**config.mk**
```make
export PLATFORM = ihp-sg13g2
export DESIGN_NAME = led_multi_driver
export DESIGN_NICKNAME = d
export VERILOG_FILES = /design/src/rtl/led_multi_driver.sv
export SDC_FILE = /design/constraint.sdc
export NUM_CORES = 1
export LEC_CHECK = 0
export BUFFER_PORTS_ARGS = -buffer_cell sg13g2_buf_2
export CAP_MARGIN = 20
export CORE_AREA = 17 17 181 168
export CTS_CLUSTER_DIAMETER = 120
export DETAILED_ROUTE_END_ITERATION = 8
export DIE_AREA = 0 0 198 185
export HOLD_SLACK_MARGIN = 0.08
export PLACE_DENSITY = 0.7
export SLEW_MARGIN = 10
export SYNTH_ARGS = -nofsm -noshare
export SYNTH_HDL_FRONTEND = slang
export SYNTH_SLANG_ARGS = --single-unit
```
**constraint.sdc**
```tcl
create_clock -name board_clk -period 1.87 [get_ports board_clk]
set_input_delay 0.374 -clock board_clk [delete_from_list [all_inputs] [get_ports board_clk]]
set_output_delay 0.374 -clock board_clk [all_outputs]
set_load 0.05 [all_outputs]
```
**src/rtl/led_multi_driver.sv**
```systemverilog
// led_multi_driver: NUM_LEDS independent status-LED channels sharing one
// prescaler, PWM counter, blink phase and breathe ramp. Each channel holds a
// mode/duty pair written through a valid/ready port; all outputs registered.

// One LED channel: config registers, effective-duty select, PWM compare.
module led_channel #(
    parameter int PWM_BITS = 8
) (
    input  logic                board_clk,
    input  logic                reset,
    input  logic                switch,
    input  logic                wr_en,
    input  logic [1:0]          wr_mode,
    input  logic [PWM_BITS-1:0] wr_duty,
    input  logic [PWM_BITS-1:0] pwm_cnt,
    input  logic                blink_phase,
    input  logic [PWM_BITS-1:0] breathe_level,
    output logic                led
);
    localparam logic [1:0] MODE_OFF     = 2'b00;
    localparam logic [1:0] MODE_STEADY  = 2'b01;
    localparam logic [1:0] MODE_BLINK   = 2'b10;
    localparam logic [1:0] MODE_BREATHE = 2'b11;

    logic [1:0]          mode;
    logic [PWM_BITS-1:0] duty;
    logic [PWM_BITS-1:0] eff_duty;
    logic                on;

    // Channel config registers, loaded on an accepted write for this channel.
    always_ff @(posedge board_clk) begin
        if (reset) begin
            mode <= MODE_OFF;
            duty <= '0;
        end else if (wr_en) begin
            mode <= wr_mode;
            duty <= wr_duty;
        end
    end

    // Pick effective duty from mode; all-ones duty is forced fully on so the
    // strict compare does not leave a one-count gap in every PWM period.
    always_comb begin
        eff_duty = '0;
        case (mode)
            MODE_STEADY:  eff_duty = duty;
            MODE_BLINK:   eff_duty = blink_phase ? duty : '0;
            MODE_BREATHE: eff_duty = (breathe_level < duty) ? breathe_level : duty;
            default:      eff_duty = '0;
        endcase
        on = (eff_duty == '1) ? 1'b1 : (pwm_cnt < eff_duty);
    end

    // Registered pin drive; switch low forces the LED dark.
    always_ff @(posedge board_clk) begin
        if (reset) led <= 1'b0;
        else       led <= switch ? on : 1'b0;
    end
endmodule

module led_multi_driver #(
    parameter int NUM_LEDS   = 4,
    parameter int TICK_DIV   = 100000,
    parameter int PWM_BITS   = 8,
    parameter int BLINK_BITS = 10
) (
    input  logic                  board_clk,
    input  logic                  reset,
    input  logic                  switch,
    input  logic                  cfg_valid,
    output logic                  cfg_ready,
    input  logic [3:0]            cfg_ch,
    input  logic [1:0]            cfg_mode,
    input  logic [PWM_BITS-1:0]   cfg_duty,
    output logic                  cfg_err,
    input  logic [BLINK_BITS-1:0] blink_half,
    output logic [NUM_LEDS-1:0]   led
);
    localparam int PRE_W = (TICK_DIV > 2) ? $clog2(TICK_DIV) : 1;
    localparam logic [PRE_W-1:0] PRE_LAST = PRE_W'(TICK_DIV - 1);
    localparam logic [PWM_BITS-1:0] LVL_TOP = '1;

    logic [PRE_W-1:0]      prescaler;
    logic [PWM_BITS-1:0]   pwm_cnt;
    logic [BLINK_BITS-1:0] blink_cnt;
    logic [BLINK_BITS-1:0] half_eff;
    logic                  blink_phase;
    logic [PWM_BITS-1:0]   breathe_level;
    logic                  breathe_up;
    logic                  tick;
    logic                  cfg_acc;
    logic                  ch_ok;
    logic [NUM_LEDS-1:0]   lane_wr;

    assign cfg_acc  = cfg_valid && cfg_ready;
    assign ch_ok    = ({1'b0, cfg_ch} < 5'(NUM_LEDS));
    assign tick     = switch && (prescaler == PRE_LAST);
    // A zero half-period would never wrap; treat it as one tick.
    assign half_eff = (blink_half == '0) ? BLINK_BITS'(1) : blink_half;

    // Config port status: ready after reset, error pulse for a bad channel.
    always_ff @(posedge board_clk) begin
        if (reset) begin
            cfg_ready <= 1'b0;
            cfg_err   <= 1'b0;
        end else begin
            cfg_ready <= 1'b1;
            cfg_err   <= cfg_acc && !ch_ok;
        end
    end

    // Shared timebases: prescaler and PWM counter, frozen while switch is low.
    always_ff @(posedge board_clk) begin
        if (reset) begin
            prescaler <= '0;
            pwm_cnt   <= '0;
        end else if (switch) begin
            prescaler <= (prescaler == PRE_LAST) ? '0 : prescaler + PRE_W'(1);
            pwm_cnt   <= pwm_cnt + PWM_BITS'(1);
        end
    end

    // Blink phase: >= compare so a lowered half-period wraps on the next tick.
    always_ff @(posedge board_clk) begin
        if (reset) begin
            blink_cnt   <= '0;
            blink_phase <= 1'b0;
        end else if (tick) begin
            if (blink_cnt >= half_eff - BLINK_BITS'(1)) begin
                blink_cnt   <= '0;
                blink_phase <= ~blink_phase;
            end else begin
                blink_cnt <= blink_cnt + BLINK_BITS'(1);
            end
        end
    end

    // Breathe ramp: turn around as an endpoint is reached so each endpoint
    // lasts exactly one tick.
    always_ff @(posedge board_clk) begin
        if (reset) begin
            breathe_level <= '0;
            breathe_up    <= 1'b1;
        end else if (tick) begin
            if (breathe_up) begin
                breathe_level <= breathe_level + PWM_BITS'(1);
                if (breathe_level == LVL_TOP - PWM_BITS'(1)) breathe_up <= 1'b0;
            end else begin
                breathe_level <= breathe_level - PWM_BITS'(1);
                if (breathe_level == PWM_BITS'(1)) breathe_up <= 1'b1;
            end
        end
    end

    for (genvar i = 0; i < NUM_LEDS; i++) begin : g_lane
        assign lane_wr[i] = cfg_acc && ch_ok && (cfg_ch == 4'(i));

        led_channel #(.PWM_BITS(PWM_BITS)) u_ch (
            .board_clk     (board_clk),
            .reset         (reset),
            .switch        (switch),
            .wr_en         (lane_wr[i]),
            .wr_mode       (cfg_mode),
            .wr_duty       (cfg_duty),
            .pwm_cnt       (pwm_cnt),
            .blink_phase   (blink_phase),
            .breathe_level (breathe_level),
            .led           (led[i])
        );
    end
endmodule

```
**ihp-sg13g2_excerpts/config.mk**
```make
# Some lines of ihp-sg13g2/config.mk
# A value set with ?= is a default, which the design's own settings replace.
export DONT_USE_CELLS += \
sg13g2_lgcp_1 \
sg13g2_sighold \
sg13g2_slgcp_1 \
sg13g2_dfrbp_2
export IO_PLACER_V ?= Metal2
export IO_PLACER_H ?= Metal3
export MIN_ROUTING_LAYER    ?= Metal2
export MAX_ROUTING_LAYER    ?= Metal5
```
**ihp-sg13g2_excerpts/tech.lef**
```lef
# Some lines of ihp-sg13g2/lef/sg13g2_tech.lef
LAYER Metal2
  TYPE ROUTING ;
  DIRECTION VERTICAL ;
  PITCH 0.48 ;
  WIDTH 0.20 ;
END Metal2
LAYER Metal3
  TYPE ROUTING ;
  DIRECTION HORIZONTAL ;
  PITCH 0.42 ;
  WIDTH 0.20 ;
END Metal3
LAYER Metal4
  TYPE ROUTING ;
  DIRECTION VERTICAL ;
  PITCH 0.48 ;
  WIDTH 0.20 ;
END Metal4
LAYER Metal5
  TYPE ROUTING ;
  DIRECTION HORIZONTAL ;
  PITCH 0.42 ;
  WIDTH 0.20 ;
END Metal5
# Some lines of ihp-sg13g2/lef/sg13g2_stdcell.lef
SITE CoreSite
  CLASS CORE ;
  SIZE 0.48 BY 3.78 ;
END CoreSite
```
**ihp-sg13g2_excerpts/setRC.tcl**
```tcl
# Some lines of ihp-sg13g2/setRC.tcl
# Resistance in kohm and capacitance in pF, per um of wire. Final timing uses extracted values instead.
set_layer_rc -layer Metal2 -resistance 2.53519E-03 -capacitance 1.69121E-04
set_layer_rc -layer Metal3 -resistance 1.54329E-03 -capacitance 1.82832E-04
set_layer_rc -layer Metal4 -resistance 6.31424E-04 -capacitance 1.66454E-04
set_layer_rc -layer Metal5 -resistance 6.84051E-04 -capacitance 8.57431E-05
set_wire_rc -signal -resistance 2.07259E-03 -capacitance 1.73072E-04
set_wire_rc -clock -resistance 2.48603E-03 -capacitance 1.44812E-04
```
**ihp-sg13g2_excerpts/cells.lib**
```liberty
/* An excerpt, not the whole library; the values are those that the flow read. Cells: for some kinds
   of gate, the type with the most instances after synthesis of the first run. It also covers part
   of the worst setup path after synthesis of the first run. Delay tables are given for some arcs of
   that path, cut to the rows and columns near its slews and loads. Where several tables fit an
   arc's edges, the slowest sets its delay; tables that set no delay on this path are left out.
   Further tables are examples, with their first few index points only. Everything else is left out.
   */
/* ihp-sg13g2/lib/sg13g2_stdcell_typ_1p20V_25C.lib */
library (sg13g2_stdcell_typ_1p20V_25C) {
  delay_model : table_lookup;
  capacitive_load_unit (1,pf);
  leakage_power_unit : "1pW";
  time_unit : "1ns";
  voltage_unit : "1V";
  nom_temperature : 25;
  nom_voltage : 1.2;
  operating_conditions (sg13g2_stdcell_typ_1p20V_25C) {
    process : 1;
    temperature : 25;
    voltage : 1.2;
  }
  power_lut_template (POWER_7x7ds1) {
    variable_1 : input_transition_time;
    variable_2 : total_output_net_capacitance;
  }
  lu_table_template (TIMING_DELAY_7x7ds1) {
    variable_1 : input_net_transition;
    variable_2 : total_output_net_capacitance;
  }
  power_lut_template (passive_POWER_7x1ds1) {
    variable_1 : input_transition_time;
  }
  cell (sg13g2_a21oi_1) {
    area : 9.072;
    cell_leakage_power : 114.477;
    pin (Y) {
      direction : "output";
      function : "!((A1*A2)+B1)";
    }
    pin (A1) {
      direction : "input";
      capacitance : 0.00301392;
    }
    pin (A2) {
      direction : "input";
      capacitance : 0.00304949;
    }
    pin (B1) {
      direction : "input";
      capacitance : 0.00287829;
    }
  }
  cell (sg13g2_and4_1) {
    area : 14.5152;
    pin (X) {
      direction : "output";
      function : "(A*B*C*D)";
      timing () {
        related_pin : "D";
        timing_sense : positive_unate;
        timing_type : combinational;
        cell_rise (TIMING_DELAY_7x7ds1) {
          index_1 ("0.0186, 0.0966, 0.174");
          index_2 ("0.001, 0.0234, 0.039");
          values ( \
            "0.139669, 0.222515, 0.268042", \
            "0.167619, 0.250848, 0.296248", \
            "0.188147, 0.272422, 0.317811" \
          );
        }
      }
    }
    pin (A) {
      direction : "input";
      capacitance : 0.00236977;
    }
    pin (B) {
      direction : "input";
      capacitance : 0.00249579;
    }
    pin (C) {
      direction : "input";
      capacitance : 0.00249119;
    }
    pin (D) {
      direction : "input";
      capacitance : 0.00249915;
    }
  }
  cell (sg13g2_buf_1) {
    area : 7.2576;
    cell_leakage_power : 110.317;
    pin (X) {
      direction : "output";
      function : "A";
    }
    pin (A) {
      direction : "input";
      capacitance : 0.00226339;
    }
  }
  cell (sg13g2_buf_8) {
    area : 23.5872;
    pin (X) {
      direction : "output";
      function : "A";
      timing () {
        related_pin : "A";
        timing_sense : positive_unate;
        timing_type : combinational;
        cell_rise (TIMING_DELAY_7x7ds1) {
          index_1 ("0.0186, 0.0966");
          index_2 ("0.001, 0.1872, 0.312");
          values ( \
            "0.0558704, 0.128711, 0.172578", \
            "0.0936785, 0.167695, 0.211413" \
          );
        }
      }
    }
    pin (A) {
      direction : "input";
      capacitance : 0.00856578;
    }
  }
  cell (sg13g2_dfrbpq_1) {
    area : 48.9888;
    cell_leakage_power : 510.516;
    pin (Q) {
      direction : "output";
      function : "IQ";
    }
    pin (CLK) {
      direction : "input";
      capacitance : 0.00276968;
      internal_power () {
        rise_power (passive_POWER_7x1ds1) {
          index_1 ("0.0186, 0.0966, 0.174");
          values ( \
            "0.0110468, 0.0106605, 0.0106869" \
          );
        }
      }
    }
    pin (D) {
      direction : "input";
      capacitance : 0.00141962;
    }
    pin (RESET_B) {
      direction : "input";
      capacitance : 0.00508666;
    }
    ff (IQ,IQN) {
      clear : "RESET_B'";
      clocked_on : "CLK";
      next_state : "D";
    }
  }
  cell (sg13g2_nand2_1) {
    area : 7.2576;
    cell_leakage_power : 81.2456;
    pin (Y) {
      direction : "output";
      function : "!(A*B)";
      internal_power () {
        related_pin : "B";
        rise_power (POWER_7x7ds1) {
          index_1 ("0.0186, 0.0966");
          index_2 ("0.001, 0.0234");
          values ( \
            "0.00191815, 0.00206323", \
            "0.00176814, 0.00192937" \
          );
        }
      }
    }
    pin (A) {
      direction : "input";
      capacitance : 0.00288593;
    }
    pin (B) {
      direction : "input";
      capacitance : 0.00297812;
    }
  }
  cell (sg13g2_nand3_1) {
    area : 9.072;
    pin (Y) {
      direction : "output";
      function : "!(A*B*C)";
      timing () {
        related_pin : "C";
        timing_sense : negative_unate;
        timing_type : combinational;
        cell_fall (TIMING_DELAY_7x7ds1) {
          index_1 ("0.0186, 0.0966");
          index_2 ("0.001, 0.0234");
          values ( \
            "0.0571511, 0.192513", \
            "0.0828929, 0.223763" \
          );
        }
      }
    }
    pin (A) {
      direction : "input";
      capacitance : 0.00287977;
    }
    pin (B) {
      direction : "input";
      capacitance : 0.00300949;
    }
    pin (C) {
      direction : "input";
      capacitance : 0.00297917;
    }
  }
  cell (sg13g2_nor2_1) {
    area : 7.2576;
    cell_leakage_power : 82.9235;
    pin (Y) {
      direction : "output";
      function : "!(A+B)";
    }
    pin (A) {
      direction : "input";
      capacitance : 0.00304068;
    }
    pin (B) {
      direction : "input";
      capacitance : 0.00291906;
    }
  }
  cell (sg13g2_nor2_2) {
    area : 10.8864;
    pin (Y) {
      direction : "output";
      function : "!(A+B)";
      timing () {
        related_pin : "B";
        timing_sense : negative_unate;
        timing_type : combinational;
        cell_rise (TIMING_DELAY_7x7ds1) {
          index_1 ("0.0186, 0.0966, 0.174, 0.3294");
          index_2 ("0.001, 0.0234");
          values ( \
            "0.0310609, 0.0993172", \
            "0.0515849, 0.133242", \
            "0.062146, 0.161613", \
            "0.0767924, 0.204997" \
          );
        }
      }
    }
    pin (A) {
      direction : "input";
      capacitance : 0.00580332;
    }
    pin (B) {
      direction : "input";
      capacitance : 0.00560432;
    }
  }
  cell (sg13g2_xor2_1) {
    area : 14.5152;
    pin (X) {
      direction : "output";
      function : "(A^B)";
      timing () {
        related_pin : "B";
        timing_sense : positive_unate;
        timing_type : combinational;
        when : "!A";
        cell_fall (TIMING_DELAY_7x7ds1) {
          index_1 ("0.0186, 0.0966");
          index_2 ("0.001, 0.0234, 0.039");
          values ( \
            "0.0809645, 0.141876, 0.177067", \
            "0.112178, 0.174534, 0.210026" \
          );
        }
      }
    }
    pin (A) {
      direction : "input";
      capacitance : 0.00574527;
    }
    pin (B) {
      direction : "input";
      capacitance : 0.00513561;
    }
  }
}
```
[Word-level counts from Yosys, hierarchy flattened]
Index checks and enable logic that the tools add are counted.
Word-level totals
  register bits after elaboration: 91
  bits in latches: 0
  memory bits (writable): 0
  memory bits (read-only): 0
  bits of input ports: 28
  output and inout port bits: 6
  word-level logic and storage cells: 97
  memories: 0
Operators by class
  add/subtract/negate cells: 6
  multipliers: 0
  div/mod/pow operators: 0
  magnitude comparators: 10
  eq/ne operators: 22
  shift operators: 0
  muxes and demuxes: 24
  bitwise operators: 2
  reductions and logical operators: 13
Operators by type and width (number)
  one-hot mux 8 bit (3 select lines): 4
  two-way mux 8 bit: 9
  < comparator 8 bit: 8
  equality test 8 bit (second input constant): 5
  two-way mux 10 bit: 2
  adder 17 x 1 -> 17 bit (second input constant): 1
  equality test 17 bit (second input constant): 1
  two-way mux 17 bit: 1
  adder 8 x 1 -> 8 bit (second input constant): 2
  equality test 2 bit (second input constant): 8
  adder 10 x 1 -> 10 bit (second input constant): 1
  >= comparator 10 bit: 1
  logical NOT 10 bit: 1
  subtractor 10 x 1 -> 10 bit (second input constant): 1
  equality test 2 x 1 -> 1 bit (second input constant): 4
  equality test 4 x 2 -> 1 bit (second input constant): 2
  equality test 8 x 1 -> 1 bit (second input constant): 1
  logical AND 1 bit: 8
  two-way mux 1 bit: 8
  subtractor 8 x 1 -> 8 bit (second input constant): 1
  equality test 4 x 1 -> 1 bit (second input constant): 1
  logical NOT 4 bit: 1
  < comparator 4 x 3 -> 1 bit (second input constant): 1
  NOT 1 bit: 2
  3 further kinds: 3

[Longest topological paths before layout]
Gate-level depths: netlist of the first run.
  depth in word-level cells: 5
  gate-level depth with buffers: 13
  depth with buffers taken out: 10

[Cells and area by module]
A second synthesis of the first run with hierarchy kept.
Second synthesis, totals
  cell total of the unflattened synthesis: 968
  area, all modules: 13095.7 sq um
Modules (own cells, without submodules)
  led_channel: times used 4, cells each 161, area an instance 1997.5 sq um, seq. area each 538.9 sq um
  led_multi_driver: times used 1, cells each 324, area an instance 5105.6 sq um, seq. area each 2302.5 sq um

[Worst setup path after synthesis of the first run]
No wires, ideal clock.
  path type: input to register
  from: input port switch
  to: register blink_cnt[9]
  arrival time: 1828 ps
  path slack: -78 ps
  stages on the path: 13
  path buffers: 3
  cells stage by stage: buf_8 nand4_1 nor2_2 and2_2 buf_8 and4_1 buf_8 and4_1 and3_2 and3_2 nand3_1 xor2_1 nor2_2
Between the ends
  cells in the longest elaborated chain, start to end: 1
Ends and longest elaborated chain
  start: declaration: line 69  | input logic switch,
  logical AND 1 bit: line 97  | assign tick = switch && (prescaler == PRE_LAST);
  end signal: assignment: line 133  | blink_cnt <= blink_cnt + BLINK_BITS'(1);
  end: declaration: line 85  | logic [BLINK_BITS-1:0] blink_cnt;
Every way passes these cells.
A chain may end at the register's enable or synchronous reset.

[Worst setup path after layout of the first run]
  from: register breathe_level[1]
  to: register g_lane[1].u_ch.led
Between the ends
  cells in the longest elaborated chain, start to end: 5
  elaborated cells between the ends (all ways): 6
  those cells by class: order compare (2); eq/ne (1); mux (3)
Ends and longest elaborated chain
  start: declaration: line 88  | logic [PWM_BITS-1:0] breathe_level;
  start signal: assignment: line 146  | breathe_level <= breathe_level + PWM_BITS'(1);
  start signal: assignment: line 149  | breathe_level <= breathe_level - PWM_BITS'(1);
  < comparator 8 bit: line 48  | MODE_BREATHE: eff_duty = (breathe_level < duty) ? breathe_level : duty;
  two-way mux 8 bit (*): line 48
  one-hot mux 8 bit (3 select lines) (*): line 45  | case (mode)
  < comparator 8 bit / equality test 8 bit (equally long branches): line 51  | on = (eff_duty == '1) ? 1'b1 : (pwm_cnt < eff_duty);
  two-way mux 1 bit (*): line 51
  end signal: assignment: line 57  | else led <= switch ? on : 1'b0;
  end: declaration: line 18  | output logic led
Every way passes the cells marked *; elsewhere a longest branch is shown, timed or not.

[Use of the excerpt's cells after synthesis of the first run]
Instances and area
  nand2_1: number 131, area 950.7 sq um
  dfrbpq_1: number 91, area 4458.0 sq um
  nor2_1: number 85, area 616.9 sq um
  a21oi_1: number 70, area 635.0 sq um
  buf_1: number 53, area 384.7 sq um
  nand3_1: number 22, area 199.6 sq um
  xor2_1: number 14, area 203.2 sq um
  buf_8: number 5, area 117.9 sq um
  and4_1: number 5, area 72.6 sq um
  nor2_2: number 5, area 54.4 sq um
  other types (25): number 388, area 4213.5 sq um
  all cells: number 869, area 11906.6 sq um

[Worst setup path after synthesis of the first run, arc by arc]
No wires, ideal clock.
Start of the path
  path type: input to register
  arrival at the input port: 0.3740 ns
Arcs
  buf_8: arc A->X, edge in and out rise->rise, input transition 0.0000 ns, fanout 9, load capacitance 0.0310 pF, cell delay 0.0585 ns
  nand4_1: arc A->Y, edge in and out rise->fall, input transition 0.0280 ns, fanout 2, load capacitance 0.0105 pF, cell delay 0.1368 ns
  nor2_2: arc B->Y, edge in and out fall->rise, input transition 0.1531 ns, fanout 2, load capacitance 0.0077 pF, cell delay 0.0877 ns
  and2_2: arc B->X, edge in and out rise->rise, input transition 0.0723 ns, fanout 1, load capacitance 0.0087 pF, cell delay 0.1227 ns
  buf_8: arc A->X, edge in and out rise->rise, input transition 0.0376 ns, fanout 4, load capacitance 0.0132 pF, cell delay 0.0699 ns
  and4_1: arc A->X, edge in and out rise->rise, input transition 0.0211 ns, fanout 1, load capacitance 0.0087 pF, cell delay 0.1433 ns
  buf_8: arc A->X, edge in and out rise->rise, input transition 0.0613 ns, fanout 7, load capacitance 0.0174 pF, cell delay 0.0830 ns
  and4_1: arc D->X, edge in and out rise->rise, input transition 0.0242 ns, fanout 3, load capacitance 0.0108 pF, cell delay 0.1779 ns
  and3_2: arc C->X, edge in and out rise->rise, input transition 0.0689 ns, fanout 3, load capacitance 0.0108 pF, cell delay 0.1634 ns
  and3_2: arc C->X, edge in and out rise->rise, input transition 0.0495 ns, fanout 3, load capacitance 0.0113 pF, cell delay 0.1570 ns
  nand3_1: arc C->Y, edge in and out rise->fall, input transition 0.0504 ns, fanout 1, load capacitance 0.0050 pF, cell delay 0.0926 ns
  xor2_1: arc B->X, edge in and out fall->fall, input transition 0.0797 ns, fanout 1, load capacitance 0.0055 pF, cell delay 0.1178 ns
  nor2_2: arc B->Y, edge in and out fall->rise, input transition 0.0622 ns, fanout 1, load capacitance 0.0014 pF, cell delay 0.0439 ns
End of the path
  arrival time: 1.8285 ns
  required time: 1.7501 ns
  path slack: -0.0783 ns

==> metrics.yaml, run 1 <==
hold_path:
  hp-class: "primary input to register"
  min_path_cells: 2
  hold_start: "reset"
  min_to: "prescaler[0]$_SDFFE_PP0P_"
clocking:
  htreeDepth: 4
  cts_tree: "built"
  clkTransAtPathRegs_ns: 0.03
  clock_path_buffers: 2
  postCtsHoldBufs: 0
  numClockSinks: 91
  cts-root-buf: "buf_8"
  cts-buffers-inserted: 17
  clock_latency_ns: 0.30
critical_path:
  ff2ff_path_depth: 12
  crit_start: "breathe_level[1]$_SDFFE_PP0P_"
  required_ns: 2.03
  r2r_setup_slack_ns: 0.08
  crit_fanout: 7
  critPathCaptureType: "register"
  r2r-end: "g_lane[1].u_ch.led$_SDFF_PP0_"
  crit_arrival_ns: 1.95
  start_kind: "register"
  path_class: "register to register"
  reg2reg_from: "breathe_level[1]$_SDFFE_PP0P_"
outcome:
  violations: "max-fanout violations"
  status: "complete, but fails checks"
global_route:
  grt_max_degree: 17
  first_global_vias: 6230
  grt_usage: 0.0851
  antenna_found_initial: 0
  gr-usage-metal2: 0.195
  gr-usage-metal4: 0
  grt_first_pass_wirelength_um: 36800
  grt.overflow.total: 0
  busiest_layer: "Metal2"
  use_metal3: 0.150
route:
  drt_iter0_drc: 325
  ant_nets: 0
  drc: 0
  num_vias: 6172
  wl_per_cell_um: 21.9
  drt_wl_total_um: 23000
  avgViaCountPerCell: 5.89
  drt_first_pass_iters: 5
yosys:
  netlist_area_sq_um: 11900
  synth_cell_types: 35
  yosysWarnings: 1
  syn_inst: 869
  syn_avg_cell_area_sq_um: 13.7
  ys_ff_latch: 91
  ys_seq_area_frac: 0.374
timing:
  period_minus_slack_ns: 1.79
  max_freq_mhz: 559
  hold_violations: 0
  setup_viol: 0
  drv_fanout: 1
  fin_hold_ws_ns: 0.230
  tns_ns: 0
  finalCritPeriodShare: 0.956
  drv_slew: 0
  grt_setup_unrepaired: "yes"
  skew_ns: 0.0142
  relSlewSlack: 0.874
  worstMarginPinSlew_ns: 0.315
cells_and_area:
  fin_cells: 1048
  antenna_cells: 0
  layout_commonest_cell: "nand2_1"
  layout-drive-gt1-share: 0.0935
  syn_to_final_growth_pct: 16.9
  final_cell_mix: "nand2_1 (131), buf_1 (93), tiehi (91)"
  nNetsFinal: 1073
  n_fill_cell: 1371
die:
  ios: 34
  start_util: 0.493
  row_count: 39
  tap_cells: 0
  die_h_um: 185
  die_w_um: 198
  core_area_sq_um: 24100
  die_area_sq_um: 36600
power:
  power.leakage_nw: 693
  vdd_ir_drop_max_mv: 5.91
  p_per_area_nw_per_um2: 339
placement:
  gp_congestion: 0.526
  hpwl_um: 18500
  dpl.cell_count: 1013
  port_buffers: 33
flow_run:
  cap_violations: 0
-- worst max path at each step --
| stage | endpoint | slack (ns) |
|---|---|---|
| 2_1_floorplan | blink_cnt[9]$_SDFFE_PP0P_ | -0.04 |
| 3_3_place_gp | blink_cnt[9]$_SDFFE_PP0P_ | 0.004 |
| 3_5_place_dp | prescaler[16]$_SDFFE_PP0P_ | -0.02 |
| 4_1_cts | g_lane[1].u_ch.led$_SDFF_PP0_ | 0.02 |
| 5_1_grt | g_lane[2].u_ch.led$_SDFF_PP0_ | -0.11 |
| 6_report | g_lane[1].u_ch.led$_SDFF_PP0_ | 0.08 |
-- metal layers --
metal,wire length [um],vias to the layer above
Metal5,6,-
Metal4,678,2
Metal3,11000,117
Metal2,11300,2763
Metal1,-,3290
-- cells in the mapped netlist, drive strengths merged --
library cell,number,area share
a221oi,18,0.022
or3,2,0.0021
inv,33,0.015
and2,21,0.016
nand2,131,0.080
or4,6,0.0073
buf,74,0.056
and3,12,0.013
a21o,11,0.012
and4,6,0.0075
tiehi,1,0.00061
nor2,90,0.056
nor2b,27,0.021
nand4,15,0.014
a22oi,35,0.032
mux2,26,0.040
nor3,23,0.018
nand3b,3,0.0032
o21ai,38,0.029
or2,11,0.0084
nand3,22,0.017
dfrbpq,91,0.37
xor2,14,0.017
nand2b,43,0.033
xnor2,32,0.039
nor4,14,0.016
a21oi,70,0.053
-- what timing repair did --
action	CTS	global route
endpoints found under the setup margin	0	4
resized for setup	0	29
setup buffers	0	13
hold endpoints to repair	0	0
-- stage by stage --
| stage | setup slack [ns] | cell area (sq um) | util | power (mW) |
|---|---|---|---|---|
| 2_1_floorplan | -0.0370 | 12600 | - | 2.79 |
| 3_3_place_gp | 0.00415 | 12900 | 0.536 | 2.84 |
| 3_5_place_dp | -0.0208 | 12900 | 0.536 | 2.84 |
| 4_1_cts | 0.0188 | 13700 | 0.568 | 4.75 |
| 5_1_grt | -0.114 | 13900 | 0.577 | 4.85 |
| 6_report | 0.0823 | 13900 | 0.577 | 4.72 |
-- registers in the layout, summed over array words and instances, names as in the netlist --
signal / count
cfg_ready: 1
g_lane.u_ch.duty: 32
pwm_cnt: 8
g_lane.u_ch.led: 4
breathe_up: 1
g_lane.u_ch.mode: 8
cfg_err: 1
breathe_level: 8
prescaler: 17
blink_cnt: 10
blink_phase: 1
-- report_power, final --
part           internal (mW)  switching [mW]
sequential              2.65          0.0137
combinational         0.0545           0.108
clock                   1.29           0.599
total                   4.00           0.721
-- layout make-up --
class | instances | area [sq um] | share of cell area
tie | 91 | 660 | 0.0474
multi-input combinational | 670 | 6650 | 0.478
inverter | 33 | 180 | 0.0129
sequential | 91 | 4480 | 0.322
clock buffer | 17 | 749 | 0.0538
clock inverter | 5 | 27.2 | 0.00195
timing repair buffer | 141 | 1180 | 0.0847
-- logic make-up (layout without fill, tap and decap cells) --
kind of cell | count (synthesis) | in the layout | share of synthesized area
multiplexers | 26 | 26 | 0.0396
AND/OR/NAND/NOR | 426 | 426 | 0.311
buffers and inverters | 107 | 196 | 0.0709
AO/OA/AOI/OAI | 172 | 172 | 0.148
XOR/XNOR | 46 | 46 | 0.0561
flip-flops | 91 | 91 | 0.374
other | 1 | 91 | 0.000610
-- worst max-delay path, cell delays in order (launching register included) --
cell      delay [ns]
dfrbpq_2        0.21
buf_1           0.08
nor2b_2         0.10
o21ai_1         0.09
a221oi_1        0.17
nor3_2          0.07
buf_8           0.09
mux2_1          0.13
a22oi_1         0.10
a221oi_1        0.22
nor4_2          0.07
or4_1           0.23
a21oi_2         0.09
(Power assumes the default switching activity.)
==> inputs of run 2 (changes only) <==
--- a/config.mk
+++ b/config.mk
@@ -12,7 +12,8 @@
 export DETAILED_ROUTE_END_ITERATION = 8
 export DIE_AREA = 0 0 198 185
 export HOLD_SLACK_MARGIN = 0.08
-export PLACE_DENSITY = 0.7
+export PLACE_DENSITY = 0.67
+export RECOVER_POWER = 100
 export SLEW_MARGIN = 10
 export SYNTH_ARGS = -nofsm -noshare
 export SYNTH_HDL_FRONTEND = slang
==> constraint.sdc (replaced) <==
create_clock -name board_clk -period 2.1 [get_ports board_clk]
set_input_delay 0.42 -clock board_clk [delete_from_list [all_inputs] [get_ports board_clk]]
set_output_delay 0.42 -clock board_clk [all_outputs]
set_load 0.05 [all_outputs]
==> metrics.yaml, run 2 (same netlist as run 1, synthesis figures left out) <==
timing:
  hold_violations: 0
  skew_ns: 0.0129
  drv_fanout: 1
  setup_viol: 0
  period_minus_slack_ns: 1.96
  fin_ws_ns: 0.136
  fin_hold_ws_ns: 0.300
  worstMarginPinSlew_ns: 0.313
  max_freq_mhz: 509
  relSlewSlack: 0.875
  drv_slew: 0
  finalCritPeriodShare: 0.935
die:
  core_area_sq_um: 24100
  die_w_um: 198
  row_count: 39
  ios: 34
  start_util: 0.493
  die_area_sq_um: 36600
  tap_cells: 0
  die_h_um: 185
placement:
  dpl.cell_count: 986
  hpwl_um: 17800
  port_buffers: 33
  gp_congestion: 0.512
  dpl_cell_area_sq_um: 12700
  dpl_worst_slack_ns: 0.0376
critical_path:
  crit_buf_inv: 1
  crit_arrival_ns: 2.15
  path_class: "register to register"
  critPathCaptureType: "register"
  crit_family: "simple AND/OR/NAND/NOR gates"
  cp_slowest_cell: "dfrbpq_1"
  cpMostUsedCell: "a221oi_1"
  critPathMaxStageDelay_ns: 0.22
  start_kind: "register"
  path_cells: "buf_2, nor2b_1, nor4_1, a221oi_1, nor2_2, mux2_1, a22oi_1, a21o_1, a221oi_1, nand4_1, nand3_1"
  required_ns: 2.28
  crit_fanout: 8
route:
  drt_wl_total_um: 22500
  avgViaCountPerCell: 5.94
  drt_iter0_drc: 341
  wl_metal3_um: 11200
  metal2Wirelength_um: 10600
  wl_per_cell_um: 22.1
  wl_metal4_um: 640
  num_vias: 6031
  drt_first_pass_iters: 4
  drc: 0
  ant_nets: 0
clocking:
  cts-root-buf: "buf_8"
  clock_latency_ns: 0.30
  cts_tree: "built"
  cts-buffers-inserted: 17
  clock_path_buffers: 2
  htreeDepth: 4
  postCtsHoldBufs: 0
  numClockSinks: 91
  clkTransAtPathRegs_ns: 0.03
cells_and_area:
  fin_cells: 1015
  antenna_cells: 0
  layout_commonest_cell: "nand2_1"
  final_cell_mix: "nand2_1 (131), dfrbpq_1 (91), tiehi (91)"
  layout-drive-gt1-share: 0.0542
  largest_reg_flops: 32
  fin_util: 0.560
  reg_top3: "g_lane.u_ch.duty (32), prescaler (17), blink_cnt (10)"
  nNetsFinal: 1040
  top_register: "g_lane.u_ch.duty"
  finalInstanceArea_sq_um: 13500
  syn_to_final_growth_pct: 13.4
global_route:
  busiest_layer: "Metal2"
  grt_usage: 0.0841
  use_metal3: 0.154
  gr-usage-metal4: 0.000366
  grt_first_pass_wirelength_um: 36400
  gr-usage-metal2: 0.184
  grt.overflow.total: 0
  first_global_vias: 6172
  antenna_found_initial: 0
  grt_max_degree: 17
flow_run:
  cap_violations: 0
power:
  vdd_ir_drop_max_mv: 7.33
  p_per_area_nw_per_um2: 310
  power.leakage_nw: 704
hold_path:
  hp-class: "register to register"
outcome:
  violations: "max-fanout violations"
  status: "complete, but fails checks"
run 2: changes by cell type in the layout (fill, tap and decap cells not counted), sizes merged:
cell,delta
buf,-33
run 2: per-layer routing:
| layer | up-vias | share of wire |
|---|---|---|
| Metal3 | 104 | 0.50 |
| Metal1 | 3225 | - |
| Metal5 | - | 0.0018 |
| Metal2 | 2696 | 0.47 |
| Metal4 | 6 | 0.028 |
run 2: metrics by stage:
stage	power [mW]	TNS (ns)
3_3_place_gp	2.53	0
4_1_cts	4.22	0
6_report	4.18	0
5_1_grt	4.31	-0.0151
2_1_floorplan	2.48	0
3_5_place_dp	2.53	0
run 2: final cells by class:
class | count | area, sq um
Multi-Input combinational cell | 670 | 6580
Fill cell | 1424 | 10600
Inverter | 33 | 180
Timing Repair Buffer | 108 | 844
Sequential cell | 91 | 4460
Clock buffer | 17 | 749
Tie cell | 91 | 660
Clock inverter | 5 | 27.2
run 2: timing repair:
item / CTS / global route
endpoints found under the setup margin: 0 / 2
resized for setup: 0 / 1
setup buffers: 0 / 7
run 2: where the power goes:
group          internal, mW  total (mW)  switching, mW
Clock                  1.15        1.67          0.524
Sequential             2.36        2.37         0.0122
Combinational        0.0453       0.139         0.0936
run 2: tightest hold or removal path, stage by stage (launching register included):
cell	delay (ns)
dfrbpq_1	0.18
nand2_1	0.05
nor3_1	0.04
run 2: path summary, 6_finish.rpt:
kind / depth (start not counted) / start / endpoint / slack [ns]
max: 11 / breathe_level[4]$_SDFFE_PP0P_ / g_lane[3].u_ch.led$_SDFF_PP0_ / 0.14
min reg2reg: 2 / cfg_ready$_DFF_P_ / cfg_err$_SDFF_PP0_ / 0.30
min: 2 / cfg_ready$_DFF_P_ / cfg_err$_SDFF_PP0_ / 0.30
max reg2reg: 11 / breathe_level[4]$_SDFFE_PP0P_ / g_lane[3].u_ch.led$_SDFF_PP0_ / 0.14
==> inputs of run 3 (changes only) <==
--- a/config.mk
+++ b/config.mk
@@ -7,14 +7,17 @@
 export LEC_CHECK = 0
 export BUFFER_PORTS_ARGS = -buffer_cell sg13g2_buf_2
 export CAP_MARGIN = 20
-export CORE_AREA = 17 17 181 168
+export CORE_AREA = 17 17 189 175
 export CTS_CLUSTER_DIAMETER = 120
+export CTS_CLUSTER_SIZE = 7
 export DETAILED_ROUTE_END_ITERATION = 8
-export DIE_AREA = 0 0 198 185
+export DIE_AREA = 0 0 206 192
+export GPL_TIMING_DRIVEN = 0
 export HOLD_SLACK_MARGIN = 0.08
 export PLACE_DENSITY = 0.67
 export RECOVER_POWER = 100
 export SLEW_MARGIN = 10
 export SYNTH_ARGS = -nofsm -noshare
 export SYNTH_HDL_FRONTEND = slang
+export SYNTH_HIERARCHICAL = 1
 export SYNTH_SLANG_ARGS = --single-unit
==> metrics.yaml, run 3 <==
critical_path:
  reg2reg_from: "breathe_level[4]$_SDFFE_PP0P_"
  start_kind: "register"
  critPathMaxStageDelay_ns: 0.22
  critPathCaptureType: "register"
  crit_family: "buffers and inverters"
  required_ns: 2.28
  path_depth: 13
  path_class: "register to register"
  r2r_setup_slack_ns: 0.11
  crit_arrival_ns: 2.17
  crit_fanout: 8
  path_cells: "buf_1, nand2b_1, and2_1, a22oi_1, a221oi_1, buf_2, buf_8, buf_1, or3_1, nand4_1, o21ai_1, a21oi_1, o21ai_1"
  r2r-end: "g_lane[3].u_ch/led$_SDFF_PP0_"
  ff2ff_path_depth: 13
  crit_buf_inv: 4
  cp_slowest_cell: "dfrbpq_2"
cells_and_area:
  finalInstanceArea_sq_um: 15600
  fin_util: 0.586
  n_fill_cell: 1545
  nNetsFinal: 1223
  largest_reg_flops: 32
  reg_top3: "g_lane.u_ch/duty (32), prescaler (17), blink_cnt (10)"
  antenna_cells: 0
  syn_to_final_growth_pct: 18.9
  layout-drive-gt1-share: 0.0943
  layout_commonest_cell: "nand2_1"
  final_cell_mix: "nand2_1 (97), buf_1 (95), tiehi (91)"
  top_register: "g_lane.u_ch/duty"
yosys:
  ys_ff_latch: 91
  netlist.area_leader.share: 0.340
  synth_area_leaders: "dfrbpq_1 (34%), nand2b_1 (6.1%), nand2_1 (5.4%)"
  synth_cell_types: 35
  synthTopCellsByCount: "nand2_1 (97), dfrbpq_1 (91), nand2b_1 (88)"
  netlist_area_sq_um: 13100
  synth_ff_type: "dfrbpq_1"
  yosysTopAreaCell: "dfrbpq_1"
  ys_seq_area_frac: 0.340
  syn_avg_cell_area_sq_um: 13.5
  yosysMostFrequentCell: "nand2_1"
  yosysWarnings: 7
  syn_inst: 968
timing:
  max_freq_mhz: 502
  relSlewSlack: 0.843
  period_minus_slack_ns: 1.99
  grt_setup_unrepaired: "no"
  finalCritPeriodShare: 0.948
  hold_violations: 0
  setup_viol: 0
  worstMarginPinSlew_ns: 0.393
  tns_ns: 0
  skew_ns: 0.0130
  drv_slew: 0
  drv_fanout: 1
clocking:
  clock_latency_ns: 0.31
  clock_path_buffers: 2
  cts-buffers-inserted: 17
  postCtsHoldBufs: 0
  clkTransAtPathRegs_ns: 0.03
  numClockSinks: 91
  cts-root-buf: "buf_8"
  cts_tree: "built"
  htreeDepth: 4
power:
  p_per_area_nw_per_um2: 274
  power.leakage_nw: 745
  vdd_ir_drop_max_mv: 4.47
die:
  tap_cells: 0
  die_area_sq_um: 39600
  die_h_um: 192
  row_count: 41
  start_util: 0.493
  die_w_um: 206
  core_area_sq_um: 26600
  ios: 34
hold_path:
  hold_start: "cfg_valid"
  hp-class: "primary input to register"
  min_path_cells: 3
  min_to: "cfg_err$_SDFF_PP0_"
route:
  drt_wl_total_um: 29200
  wl_metal4_um: 896
  drc: 0
  drt_first_pass_iters: 5
  ant_nets: 0
  avgViaCountPerCell: 6.14
  wl_metal3_um: 14900
  wl_per_cell_um: 24.4
  num_vias: 7355
  metal2Wirelength_um: 13400
  drt_iter0_drc: 387
placement:
  port_buffers: 32
  gp_congestion: 0.493
  hpwl_um: 23200
  dpl_cell_area_sq_um: 14600
global_route:
  grt_max_degree: 17
  grt_first_pass_wirelength_um: 46400
  antenna_found_initial: 0
  grt.overflow.total: 0
  grt_usage: 0.101
  first_global_vias: 7704
outcome:
  status: "complete, but fails checks"
  violations: "max-fanout violations"
flow_run:
  cap_violations: 0
==> run 3: repair_timing <==
item	CTS	global route
endpoints found under the setup margin	4	4
cloned	0	0
resized for setup	20	24
setup buffers	3	6
pin swaps	2	8
==> run 3: final cells by class <==
cell class                 instances  area, sq um  share of cell area
tie                               91          660              0.0424
timing repair buffer             122         1070              0.0689
multi-input combinational        784         7830               0.503
clock buffer                      17          749              0.0481
clock inverter                     5         27.2             0.00175
sequential                        91         4470               0.287
inverter                          45          245              0.0157
buffer                            43          517              0.0332
==> run 3: worst register-to-register path: cells and delay by family, from the launching register on <==
family          cells  stage delay [ns]
compound gates      5             0.55
simple gates        4             0.52
flops               1             0.22
buf+inv             4             0.60
==> run 3: routing by layer <==
metal | GRT usage | vias up | share of wire
Metal4 | 0 | 2 | 0.031
Metal2 | 0.219 | 3378 | 0.46
Metal1 | - | 3821 | -
Metal5 | 0 | - | 0.000034
Metal3 | 0.186 | 154 | 0.51
==> run 3: where the power goes <==
group | switching, mW | internal [mW]
Combinational | 0.133 | 0.0788
Sequential | 0.00962 | 2.36
Clock | 0.538 | 1.15
Total | 0.681 | 3.59
==> run 3: worst max-delay path by stage <==
stage | from | end | slack, ns
after global routing | breathe_level[7]$_SDFFE_PP0P_ | g_lane[2].u_ch/led$_SDFF_PP0_ | 0.003
after floorplan | blink_half[4] | blink_phase$_SDFFE_PP0P_ | 0.40
after global placement | breathe_level[1]$_SDFFE_PP0P_ | g_lane[2].u_ch/led$_SDFF_PP0_ | -0.03
after detailed placement | breathe_level[4]$_SDFFE_PP0P_ | g_lane[0].u_ch/led$_SDFF_PP0_ | -0.31
after CTS | breathe_level[5]$_SDFFE_PP0P_ | g_lane[0].u_ch/led$_SDFF_PP0_ | 0.002
final | breathe_level[4]$_SDFFE_PP0P_ | g_lane[3].u_ch/led$_SDFF_PP0_ | 0.11
==> run 3: per-stage QoR <==
| stage | setup WS [ns] | power, mW | cells | hold slack [ns] |
|---|---|---|---|---|
| finish | 0.109 | 4.27 | 1198 | 0.298 |
| global route | 0.00261 | 4.39 | 1198 | 0.299 |
| CTS | 0.00177 | 4.30 | 1193 | 0.280 |
| detailed placement | -0.311 | 2.60 | 1170 | 0.310 |
| global placement | -0.0334 | 2.58 | 1086 | 0.309 |
| floorplan | 0.396 | 2.52 | 1054 | 0.292 |
==> run 3: cell families (layout without fill, tap and decap cells) <==
kind of cell | after synthesis | after routing | synth area share
flops | 91 | 91 | 0.340
buf+inv | 88 | 232 | 0.0583
xor+xnor | 44 | 44 | 0.0488
compound gates | 186 | 186 | 0.141
mux | 13 | 13 | 0.0180
simple gates | 541 | 541 | 0.391
other cells | 5 | 91 | 0.00277
